==> src/rtl/opseq_pkg.sv <==
`default_nettype none
// ============================================================================
//  Module      : opseq_pkg
//  Description : Shared state, operand-select and width definitions for the
//                operand sequencer.
//  Revision    : 1.0 - initial release
// ============================================================================
package opseq_pkg;

    localparam int OPND_W   = 4;
    localparam int RES_W    = 5;
    localparam int BUNDLE_W = 4 * OPND_W;

    typedef logic [2:0] state_t;

    localparam state_t ST_IDLE = 3'd0;
    localparam state_t ST_SEND = 3'd1;
    localparam state_t ST_GAP  = 3'd2;
    localparam state_t ST_WAIT = 3'd3;
    localparam state_t ST_RESP = 3'd4;

    localparam logic [1:0] OP_A = 2'd0;
    localparam logic [1:0] OP_B = 2'd1;
    localparam logic [1:0] OP_C = 2'd2;
    localparam logic [1:0] OP_D = 2'd3;

    localparam logic [RES_W-1:0] ERR_RESULT = 5'h1F;

endpackage : opseq_pkg
`default_nettype wire

==> src/rtl/opseq_nibble_mux.sv <==
`default_nettype none
// ============================================================================
//  Module      : opseq_nibble_mux
//  Description : Selects one 4-bit operand (A..D) out of a 16-bit bundle.
//  Revision    : 1.0 - initial release
// ============================================================================
module opseq_nibble_mux
    import opseq_pkg::*;
(
    input  logic [BUNDLE_W-1:0] i_bundle,
    input  logic [1:0]          i_op,
    output logic [OPND_W-1:0]   o_nibble
);

    // A sits in the most significant nibble, D in the least
    always_comb begin
        o_nibble = '0;
        case (i_op)
            OP_A:    o_nibble = i_bundle[15:12];
            OP_B:    o_nibble = i_bundle[11:8];
            OP_C:    o_nibble = i_bundle[7:4];
            OP_D:    o_nibble = i_bundle[3:0];
            default: o_nibble = '0;
        endcase
    end

endmodule : opseq_nibble_mux
`default_nettype wire

==> src/rtl/operand_sequencer.sv <==
`default_nettype none
// ============================================================================
//  Module      : operand_sequencer
//  Description : Accepts an A/B/C/D operand bundle, strobes each operand into
//                the compute unit, waits for its result and hands it on.
//                Optional macro OPSEQ_TIMEOUT_EN adds a WAIT-state timeout.
//  Revision    : 1.0 - initial release
// ============================================================================
module operand_sequencer
    import opseq_pkg::*;
#(
    parameter int CAP_GAP = 0,
    parameter int TIMEOUT = 32
) (
    input  logic                clock,
    input  logic                rst,
    input  logic                in_valid,
    output logic                in_ready,
    input  logic [BUNDLE_W-1:0] in_data,
    output logic [OPND_W-1:0]   cap_data,
    output logic [1:0]          cap_op,
    output logic                cap_strobe,
    input  logic [RES_W-1:0]    res_in,
    input  logic                res_valid,
    output logic                out_valid,
    input  logic                out_ready,
    output logic [RES_W-1:0]    out_result,
    output logic                err
);

    localparam logic [3:0] GAP_LAST = 4'((CAP_GAP > 0) ? CAP_GAP - 1 : 0);

    state_t              r_state;
    state_t              w_state_nxt;
    logic [1:0]          r_op;
    logic [1:0]          w_op_nxt;
    logic [3:0]          r_gap;
    logic [BUNDLE_W-1:0] r_bundle;
    logic [BUNDLE_W-1:0] w_bundle;
    logic [OPND_W-1:0]   w_nibble;
    logic [RES_W-1:0]    r_result;
    logic                r_cap_strobe;
    logic [1:0]          r_cap_op;
    logic [OPND_W-1:0]   r_cap_data;
    logic                w_accept;
    logic                w_timeout;
    logic                w_send_nxt;

    assign in_ready   = (r_state == ST_IDLE) && !rst;
    assign out_valid  = (r_state == ST_RESP);
    assign out_result = r_result;
    assign cap_strobe = r_cap_strobe;
    assign cap_op     = r_cap_op;
    assign cap_data   = r_cap_data;
    assign w_accept   = in_valid && in_ready;
    assign w_send_nxt = (w_state_nxt == ST_SEND);

`ifdef OPSEQ_TIMEOUT_EN
    localparam int TO_W = $clog2(TIMEOUT + 1);
    localparam logic [TO_W-1:0] TO_LAST = TO_W'(TIMEOUT - 1);
    localparam logic [TO_W-1:0] TO_MAX  = TO_W'(TIMEOUT);

    logic [TO_W-1:0] r_to;
    logic            r_err;

    assign w_timeout = (r_state == ST_WAIT) && !res_valid && (r_to == TO_LAST);
    assign err       = r_err;

    always_ff @(posedge clock) begin
        if (rst) begin
            r_to  <= '0;
            r_err <= 1'b0;
        end else begin
            if (r_state != ST_WAIT) begin
                r_to <= '0;
            end else if (r_to != TO_MAX) begin
                r_to <= r_to + TO_W'(1);
            end
            if (w_accept) begin
                r_err <= 1'b0;
            end else if (w_timeout) begin
                r_err <= 1'b1;
            end
        end
    end
`else
    assign w_timeout = 1'b0;
    assign err       = 1'b0;
`endif

    always_comb begin
        w_state_nxt = r_state;
        w_op_nxt    = r_op;
        case (r_state)
            ST_IDLE: begin
                if (w_accept) begin
                    w_state_nxt = ST_SEND;
                    w_op_nxt    = OP_A;
                end
            end
            ST_SEND: begin
                if (r_op == OP_D) begin
                    w_state_nxt = ST_WAIT;
                end else begin
                    w_op_nxt    = r_op + 2'd1;
                    w_state_nxt = (CAP_GAP > 0) ? ST_GAP : ST_SEND;
                end
            end
            ST_GAP: begin
                if (r_gap == GAP_LAST) begin
                    w_state_nxt = ST_SEND;
                end
            end
            ST_WAIT: begin
                if (res_valid || w_timeout) begin
                    w_state_nxt = ST_RESP;
                end
            end
            ST_RESP: begin
                if (out_ready) begin
                    w_state_nxt = ST_IDLE;
                end
            end
            default: w_state_nxt = ST_IDLE;
        endcase
    end

    // On the accept edge the bundle is not registered yet, so bypass it
    assign w_bundle = w_accept ? in_data : r_bundle;

    opseq_nibble_mux u_nibble_mux (
        .i_bundle (w_bundle),
        .i_op     (w_op_nxt),
        .o_nibble (w_nibble)
    );

    always_ff @(posedge clock) begin
        if (rst) begin
            r_state      <= ST_IDLE;
            r_op         <= '0;
            r_gap        <= '0;
            r_bundle     <= '0;
            r_result     <= '0;
            r_cap_strobe <= 1'b0;
            r_cap_op     <= '0;
            r_cap_data   <= '0;
        end else begin
            r_state <= w_state_nxt;
            r_op    <= w_op_nxt;
            if (w_accept) begin
                r_bundle <= in_data;
            end
            if ((r_state == ST_GAP) && (r_gap != GAP_LAST)) begin
                r_gap <= r_gap + 4'd1;
            end else begin
                r_gap <= '0;
            end
            if (r_state == ST_WAIT) begin
                if (res_valid) begin
                    r_result <= res_in;
                end else if (w_timeout) begin
                    r_result <= ERR_RESULT;
                end
            end
            // Strobe outputs are registered from the next state so they line up with SEND
            r_cap_strobe <= w_send_nxt;
            r_cap_op     <= w_send_nxt ? w_op_nxt : 2'd0;
            r_cap_data   <= w_send_nxt ? w_nibble : '0;
        end
    end

endmodule : operand_sequencer
`default_nettype wire
==> config.mk <==
export PLATFORM = asap7
export DESIGN_NAME = operand_sequencer
export DESIGN_NICKNAME = d
export VERILOG_FILES = /design/src/rtl/opseq_pkg.sv /design/src/rtl/opseq_nibble_mux.sv /design/src/rtl/operand_sequencer.sv
export SDC_FILE = /design/constraint.sdc
export NUM_CORES = 1
export LEC_CHECK = 0
export BUFFER_PORTS_ARGS = -buffer_cell BUFx2_ASAP7_75t_R
export CORE_UTILIZATION = 40
export CORNER = BC
export CTS_BUF_LIST = BUFx8_ASAP7_75t_R
export CTS_CLUSTER_DIAMETER = 30
export DETAILED_ROUTE_END_ITERATION = 10
export SLEW_MARGIN = 30
export SYNTH_ARGS = -nofsm -noshare
export SYNTH_HDL_FRONTEND = slang
export SYNTH_HIERARCHICAL = 1
export SYNTH_MINIMUM_KEEP_SIZE = 0
export SYNTH_SLANG_ARGS = --single-unit
==> constraint.sdc <==
# times in ps, capacitances in fF
create_clock -name clock -period 310 [get_ports clock]
set_input_delay 62 -clock clock [delete_from_list [all_inputs] [get_ports clock]]
set_output_delay 62 -clock clock [all_outputs]
set_load 5 [all_outputs]
==> metrics.txt, run 1 <==
# TYPE chip_impl_metric gauge
chip_impl_metric{name="post_synth_inst_count",unit=""} 206
chip_impl_metric{name="hold_path_depth",unit=""} 2
chip_impl_info{name="tritoncts",value="done"} 1
chip_impl_metric{name="initial_utilization",unit=""} 0.419
chip_impl_metric{name="routed-wl-m4",unit="um"} 32
chip_impl_metric{name="static-leakage-power",unit="uW"} 0.0190
chip_impl_metric{name="cp.depth",unit=""} 9
chip_impl_metric{name="route.detailed.wl_per_inst",unit="um"} 1.40
chip_impl_info{name="netlist.top_cell.by_area",value="DFFHQNx1"} 1
chip_impl_metric{name="grt_start_max_net_pins",unit=""} 31
chip_impl_metric{name="die_height",unit="um"} 10.1
chip_impl_metric{name="critical_path.n_buffers_inverters",unit=""} 1
chip_impl_metric{name="timing.reg2reg.setup_slack",unit="ps"} 57
chip_impl_info{name="critical_path.most_common_cell",value="NAND2x1"} 1
chip_impl_metric{name="arrival",unit="ps"} 281
chip_impl_metric{name="power-per-cell-area",unit="nW/um^2"} 14100
chip_impl_metric{name="die_area",unit="sq um"} 103
chip_impl_metric{name="route.vias.total",unit=""} 1794
chip_impl_metric{name="synthDominantCellAreaShare",unit=""} 0.406
chip_impl_metric{name="postLayoutCoreUtil",unit=""} 0.491
chip_impl_metric{name="wirelength",unit="um"} 421
chip_impl_metric{name="cpPeakStageDelay",unit="ps"} 60
chip_impl_metric{name="yosysSeqAreaShare",unit=""} 0.406
chip_impl_info{name="cp_top_family",value="simple AND/OR/NAND/NOR gates"} 1
chip_impl_metric{name="worstPathRequired",unit="ps"} 338
chip_impl_metric{name="core.rowCount",unit=""} 29
chip_impl_metric{name="wire_length_of_the_first_global_routing_pass",unit="um"} 708
chip_impl_info{name="clock-root-buffer",value="BUFx8"} 1
chip_impl_metric{name="final_design_area_no_fill",unit="sq um"} 31.1
chip_impl_metric{name="ff2ff_path_depth",unit=""} 9
chip_impl_metric{name="io_pins",unit=""} 41
chip_impl_metric{name="post_drt_via_cell_ratio",unit=""} 5.98
chip_impl_info{name="rsz0062_at_grt",value="false"} 1
chip_impl_metric{name="clk_path_buf_depth",unit=""} 2
chip_impl_metric{name="detailedPlacementHpwl",unit="um"} 310
chip_impl_info{name="synth_ff_type",value="DFFHQNx1"} 1
chip_impl_metric{name="residual_drc",unit=""} 0
chip_impl_metric{name="htreeDepth",unit=""} 2
chip_impl_info{name="worst_setup_path_end_kind",value="flip-flop"} 1
chip_impl_metric{name="cts_hold_repair.buffers",unit=""} 0
chip_impl_metric{name="clk_pin_slew_worst_paths",unit="ps"} 12
chip_impl_metric{name="post-route-worst-setup-slack",unit="ps"} 56.9
chip_impl_metric{name="setup_tns",unit="ps"} 0
chip_impl_metric{name="wl_m3",unit="um"} 166
chip_impl_metric{name="detailedRoute.firstIterationViolations",unit=""} 71
chip_impl_info{name="critPathKind",value="flip-flop to flip-flop"} 1
chip_impl_metric{name="final-hold-violation-count",unit=""} 0
chip_impl_metric{name="slew_limit_headroom",unit=""} 0.714
chip_impl_metric{name="async_reset_ff_frac",unit=""} 0
chip_impl_metric{name="ys_warn_count",unit=""} 33
chip_impl_info{name="synth.most_common_cell",value="DFFHQNx1"} 1
chip_impl_metric{name="final-max-slew-violation-count",unit=""} 0
chip_impl_metric{name="syn_area",unit="sq um"} 26.6
chip_impl_metric{name="worst_pin_slew",unit="ps"} 91.4
chip_impl_info{name="status",value="finished clean"} 1
chip_impl_metric{name="drt-m2-wl",unit="um"} 201
chip_impl_metric{name="drv.max_cap_violation_count",unit=""} 0
chip_impl_info{name="worstHoldPathType",value="input port to flip-flop"} 1
chip_impl_metric{name="clock-skew-final",unit="ps"} 2.31
chip_impl_info{name="startpoint_type",value="flip-flop"} 1
chip_impl_info{name="crit_path_cell_trace",value="NAND2x2, OR4x2, BUFx6f, NAND2x1, OA21x2, NAND2x1, OA211x2, NOR2x2, AND4x1"} 1
chip_impl_metric{name="post-cts-setup-buffers",unit=""} 0
chip_impl_metric{name="final_net_count",unit=""} 267
chip_impl_metric{name="number_of_synthesized_register_bits",unit=""} 37
chip_impl_metric{name="worstPathMaxFanout",unit=""} 15
chip_impl_metric{name="grt_usage",unit=""} 0.0538
chip_impl_metric{name="fin_crit_sh",unit=""} 0.816
chip_impl_metric{name="holdWs",unit="ps"} 37.0
chip_impl_metric{name="mappedNetlistNets",unit=""} 232
chip_impl_info{name="netlist_top_cells_count",value="DFFHQNx1, NAND2x1, INVx1, OA211x2, OA21x2"} 1
chip_impl_metric{name="cts_inserted_buffers",unit=""} 5
chip_impl_metric{name="dp_slack",unit="ps"} 44.4
chip_impl_metric{name="flow.area_growth_from_synthesis",unit="%"} 17.1
chip_impl_metric{name="timing.final.setup_violations",unit=""} 0
chip_impl_metric{name="ys_types",unit=""} 27
chip_impl_info{name="worst_path_max_delay_cell",value="DFFHQNx1"} 1
chip_impl_metric{name="post_synth.cell_area_avg",unit="sq um"} 0.129
chip_impl_metric{name="antenna_violating_nets_post_route",unit=""} 0
chip_impl_metric{name="clock_latency",unit="ps"} 36
chip_impl_metric{name="cts.repair.resized",unit=""} 0
chip_impl_metric{name="peakVddDrop",unit="mV"} 3.81
chip_impl_metric{name="floorplan.die.width",unit="um"} 10.1
chip_impl_metric{name="finalWorstPathRequiredPeriod",unit="ps"} 253
chip_impl_metric{name="n_antenna_cell",unit=""} 0
chip_impl_metric{name="port-buffer-count",unit=""} 39
chip_impl_metric{name="via_count_of_the_first_global_routing_pass",unit=""} 1650
chip_impl_metric{name="maxClockFrequency",unit="MHz"} 3950
chip_impl_info{name="yosys-top-cells-area",value="DFFHQNx1, OA211x2, NAND2x1"} 1
chip_impl_metric{name="detailedRoute.firstPassIterationCount",unit=""} 3
chip_impl_metric{name="layout_cell_share_with_drive_strength_beyond_1",unit=""} 0.450
chip_impl_metric{name="gp_congestion",unit=""} 0.497
chip_impl_metric{name="grt.overflow.total",unit=""} 0
chip_impl_metric{name="place_area",unit="sq um"} 29.8
chip_impl_metric{name="clkSinkCount",unit=""} 37
chip_impl_metric{name="design.core.area",unit="sq um"} 63.4
[path summary, 6_finish.rpt]
kind                    from           to
setup / recovery  r_state[1]  cap_data[1]
hold / removal           rst   r_state[1]
setup reg to reg  r_state[1]  cap_data[1]
hold reg to reg     r_gap[2]     r_gap[2]
[where the power goes]
group / internal (uW) / switching (uW) / leakage (uW)
logic: 40.0 / 37.2 / 0.0118
clock network: 103 / 62.3 / 0.00110
registers: 192 / 3.86 / 0.00605
[routing by layer]
layer,up-vias,share of wire,track usage
M1,762,-,-
M2,929,0.48,0.136
M3,74,0.39,0.0833
M4,29,0.076,0.0264
M5,0,0.048,0.0216
M6,0,0,0
M7,-,0,0
[area by class of cell]
cell class,count,area (sq um)
clock inverter,1,0.0583
multi-input combinational,122,12.6
tie,1,0.0437
inverter,29,1.27
fill,358,32.3
tap,58,1.69
timing repair buffer,45,3.48
sequential,37,10.8
clock buffer,7,1.22
[per-stage QoR]
step	total power, uW	cells
5_1_grt	448	300
2_1_floorplan	267	206
3_3_place_gp	278	292
6_report	438	300
3_5_place_dp	278	292
4_1_cts	441	300
[sequential cells by signal (all words and copies together), names as in the netlist]
register    count
cap_op          2
r_op            2
r_state         3
r_gap           4
cap_strobe      1
out_result      5
r_bundle       16
cap_data        4
[placed cells by master, fill, tap and decap left out, drive strengths merged, types with 3 or more instances in the layout]
cell,instances
AND2,3
AND3,6
AND4,7
AOI21,3
BUF,52
DFFHQN,37
INV,30
NAND2,32
NOR2,6
OA21,17
OA211,29
OR3,5
OR4,4
[kinds of logic after synthesis]
| logic type | Yosys count | synth area share |
|---|---|---|
| AND/OR/NAND/NOR | 65 | 0.228 |
| AO/OA/AOI/OAI | 55 | 0.232 |
| buffers and inverters | 46 | 0.120 |
| flip-flops | 37 | 0.406 |
| XOR/XNOR | 2 | 0.0121 |
| other | 1 | 0.00165 |
Power figures use the tool's default switching activity.
==> run 2, diff against run 1 <==
ABC_AREA = 1   (was not set)
clock period = 220 ps   (was 310 ps; I/O delays follow)
==> run 2 against run 1 <==
Clock power grew 36%. Fmax increased by 19%. Sequential cell count did not move. Register-to-register slack got worse by 49 ps. Final cell count increased by 22%. Synthesized area increased by 12%. Sequential power increased by 42%.
==> metrics.txt, run 2 <==
# TYPE chip_impl_metric gauge
chip_impl_info{name="most-common-layout-cells",value="NOR2x1, BUFx2, INVx1"} 1
chip_impl_metric{name="routed-wl-m4",unit="um"} 40
chip_impl_metric{name="drt-m2-wl",unit="um"} 190
chip_impl_metric{name="antenna_violating_nets_post_route",unit=""} 0
chip_impl_metric{name="synthDominantCellAreaShare",unit=""} 0.362
chip_impl_metric{name="power-per-cell-area",unit="nW/um^2"} 17300
chip_impl_metric{name="multi_input_area",unit="sq um"} 15.7
chip_impl_metric{name="slew_limit_headroom",unit=""} 0.749
chip_impl_metric{name="worst_pin_slew",unit="ps"} 80.2
chip_impl_metric{name="grt_start_max_net_pins",unit=""} 27
chip_impl_metric{name="io_pins",unit=""} 41
chip_impl_metric{name="fin_crit_sh",unit=""} 0.965
chip_impl_metric{name="globalRoutem3Util",unit=""} 0.106
chip_impl_metric{name="residual_drc",unit=""} 0
chip_impl_metric{name="async_reset_ff_frac",unit=""} 0
chip_impl_metric{name="wire_length_of_the_first_global_routing_pass",unit="um"} 797
chip_impl_metric{name="gp_congestion",unit=""} 0.538
chip_impl_metric{name="route.vias.total",unit=""} 1843
chip_impl_metric{name="ys_warn_count",unit=""} 33
chip_impl_metric{name="placed_cells_incl_taps",unit=""} 351
chip_impl_metric{name="die_height",unit="um"} 10.6
chip_impl_metric{name="die_area",unit="sq um"} 113
chip_impl_metric{name="layout_cell_share_with_drive_strength_beyond_1",unit=""} 0.439
chip_impl_info{name="status",value="finished clean"} 1
chip_impl_metric{name="number_of_synthesized_register_bits",unit=""} 37
chip_impl_metric{name="via_count_of_the_first_global_routing_pass",unit=""} 1857
chip_impl_info{name="tritoncts",value="done"} 1
chip_impl_metric{name="cts_inserted_buffers",unit=""} 5
chip_impl_info{name="critPathKind",value="flip-flop to flip-flop"} 1
chip_impl_metric{name="clk_pin_slew_worst_paths",unit="ps"} 13
chip_impl_metric{name="yosys.area_share.simple",unit=""} 0.384
chip_impl_metric{name="arrival",unit="ps"} 236
chip_impl_metric{name="seq_area",unit="sq um"} 10.8
chip_impl_metric{name="worstPathRequired",unit="ps"} 244
chip_impl_metric{name="port-buffer-count",unit=""} 39
chip_impl_metric{name="drv.max_cap_violation_count",unit=""} 0
chip_impl_metric{name="flow.area_growth_from_synthesis",unit="%"} 27.9
chip_impl_metric{name="peakVddDrop",unit="mV"} 4.27
chip_impl_metric{name="post_drt_via_cell_ratio",unit=""} 5.02
chip_impl_info{name="worst_setup_path_end_kind",value="flip-flop"} 1
chip_impl_metric{name="finalNonFillerCells",unit=""} 367
chip_impl_info{name="synth_comb_area_leader",value="simple AND/OR/NAND/NOR gates"} 1
chip_impl_metric{name="yosys.area_share.xor_xnor",unit=""} 0.00538
chip_impl_metric{name="static-leakage-power",unit="uW"} 0.0244
chip_impl_metric{name="finalWorstPathRequiredPeriod",unit="ps"} 212
chip_impl_metric{name="area_share_of_fa_ha_maj_cells_after_synthesis",unit=""} 0
chip_impl_info{name="yosys-top-cells-area",value="DFFHQNx1, NOR2x1, AOI21x1"} 1
chip_impl_metric{name="detailedPlacementHpwl",unit="um"} 354
chip_impl_info{name="clock-root-buffer",value="BUFx8"} 1
chip_impl_metric{name="detailedRoute.firstIterationViolations",unit=""} 15
chip_impl_metric{name="initial_utilization",unit=""} 0.414
chip_impl_metric{name="yosysSeqAreaShare",unit=""} 0.362
chip_impl_metric{name="clk_path_buf_depth",unit=""} 2
chip_impl_metric{name="floorplan.die.width",unit="um"} 10.6
chip_impl_metric{name="wirelength",unit="um"} 456
chip_impl_info{name="globalRoute.busiestLayer",value="M2"} 1
chip_impl_metric{name="cts_hold_repair.buffers",unit=""} 0
chip_impl_metric{name="m4_demand_to_capacity_share_in_global_routing",unit=""} 0.0283
chip_impl_metric{name="worstPathMaxFanout",unit=""} 11
chip_impl_metric{name="final-hold-violation-count",unit=""} 0
chip_impl_info{name="registers.top_by_ff_count",value="r_bundle"} 1
chip_impl_metric{name="final-max-slew-violation-count",unit=""} 0
chip_impl_metric{name="timing.final.setup_violations",unit=""} 0
chip_impl_metric{name="htreeDepth",unit=""} 2
chip_impl_metric{name="syn_area",unit="sq um"} 29.8
chip_impl_metric{name="clkSinkCount",unit=""} 37
chip_impl_metric{name="final_net_count",unit=""} 330
chip_impl_info{name="rsz0062_at_grt",value="true"} 1
chip_impl_metric{name="mappedNetlistNets",unit=""} 256
chip_impl_metric{name="post_synth_inst_count",unit=""} 230
chip_impl_metric{name="n_antenna_cell",unit=""} 0
chip_impl_metric{name="filler_cell_count",unit=""} 423
chip_impl_metric{name="design.core.area",unit="sq um"} 71.9
chip_impl_metric{name="largest_register_ff_count",unit=""} 16
chip_impl_metric{name="maxClockFrequency",unit="MHz"} 4710
chip_impl_metric{name="grt.overflow.total",unit=""} 0
chip_impl_metric{name="fin_total_pwr",unit="uW"} 657
chip_impl_metric{name="ys_types",unit=""} 26
chip_impl_metric{name="core.rowCount",unit=""} 31
chip_impl_info{name="netlist_top_cells_count",value="INVx1, NOR2x1, DFFHQNx1, AOI21x1, AND2x4"} 1
chip_impl_metric{name="holdWs",unit="ps"} 20.6
chip_impl_metric{name="clock_latency",unit="ps"} 37
chip_impl_metric{name="post_synth.cell_area_avg",unit="sq um"} 0.130
chip_impl_metric{name="wl_m3",unit="um"} 209
chip_impl_metric{name="route.detailed.wl_per_inst",unit="um"} 1.24
chip_impl_info{name="startpoint_type",value="flip-flop"} 1
chip_impl_metric{name="clock-skew-final",unit="ps"} 2.44
chip_impl_info{name="netlist.top_cell.by_area",value="DFFHQNx1"} 1
chip_impl_info{name="synth_ff_type",value="DFFHQNx1"} 1
chip_impl_info{name="worstHoldPathType",value="input port to flip-flop"} 1
chip_impl_metric{name="grt_usage",unit=""} 0.0557
chip_impl_metric{name="synth_compound_area_frac",unit=""} 0.128
chip_impl_metric{name="grt_util_m2",unit=""} 0.120
chip_impl_metric{name="detailedRoute.firstPassIterationCount",unit=""} 2
[run 2: cell types whose count changed after synthesis, sizes merged, moves of 16 or more]
| cell | change |
|---|---|
| NOR2 | +38 |
| OA211 | -29 |
| AOI21 | +20 |
| AND2 | +17 |
| INV | +17 |
| OA21 | -16 |
[run 2: kinds of logic (layout without fill, tap and decap cells)]
family                    Yosys count  count (layout)
other                               1               1
buffers and inverters              54             129
xor gates and xnor gates            1               1
and+or+nand+nor                   104             104
AOI/OAI and AO/OA                  33              33
DFF                                37              37
[run 2: area by class of cell]
type | count | share of cell area
multi-input combinational | 138 | 0.412
sequential | 37 | 0.284
timing repair buffer | 75 | 0.164
inverter | 46 | 0.0597
tap | 62 | 0.0475
clock buffer | 6 | 0.0276
clock inverter | 2 | 0.00421
tie | 1 | 0.00115
[run 2: power by group]
part	internal [uW]	leakage [uW]	total (uW)	switching, uW
combinational	76.0	0.0172	157	80.6
sequential	270	0.00609	276	6.08
clock	128	0.00103	224	96.2
total	474	0.0244	657	183
[run 2: worst max-delay path, stage by stage, from the launching register on]
cell and delay, ps:
DFFHQNx1 44, NAND2x2 19, NOR2x2 14, NAND2x2 16
BUFx6f 20, NOR2x1 11, AOI21x1 13, AND3x2 22
NOR2x1 12, NAND2x2 11, INVx2 6, NOR3x1 9
[run 2: worst paths after layout]
path	start	endpoint	slack (ps)	cells past startpoint
setup reg to reg	r_state[2]	cap_data[2]	8	11
hold reg to reg	out_result[3]	out_result[3]	36	1
hold / removal	res_in[2]	out_result[2]	21	3
setup / recovery	r_state[2]	cap_data[2]	8	11
[run 2: stage by stage]
step | area [sq um] | setup TNS [ps] | util | setup WS [ps]
global placement | 35.8 | -13.4 | 0.497 | -5.35
global route | 38.1 | -9.30 | 0.530 | -2.79
CTS | 37.4 | 0 | 0.520 | 0.0611
finish | 38.1 | 0 | 0.530 | 7.74
detailed placement | 35.8 | -20.3 | 0.497 | -6.31
floorplan | 29.9 | -124 | - | -32.4
[run 2: metal layers]
| metal | part of all wire | vias to the layer above |
|---|---|---|
| M1 | - | 838 |
| M4 | 0.088 | 19 |
| M6 | 0 | 0 |
| M3 | 0.46 | 64 |
| M7 | 0 | - |
| M2 | 0.42 | 922 |
| M5 | 0.035 | 0 |
[run 2: timing repair]
item | in CTS | in global routing
resized for setup | 4 | 7
gates cloned | 0 | 0
setup buffers | 3 | 5
pin swaps | 4 | 7
endpoints found under the hold margin | 0 | 0
setup endpoints to repair | 3 | 4
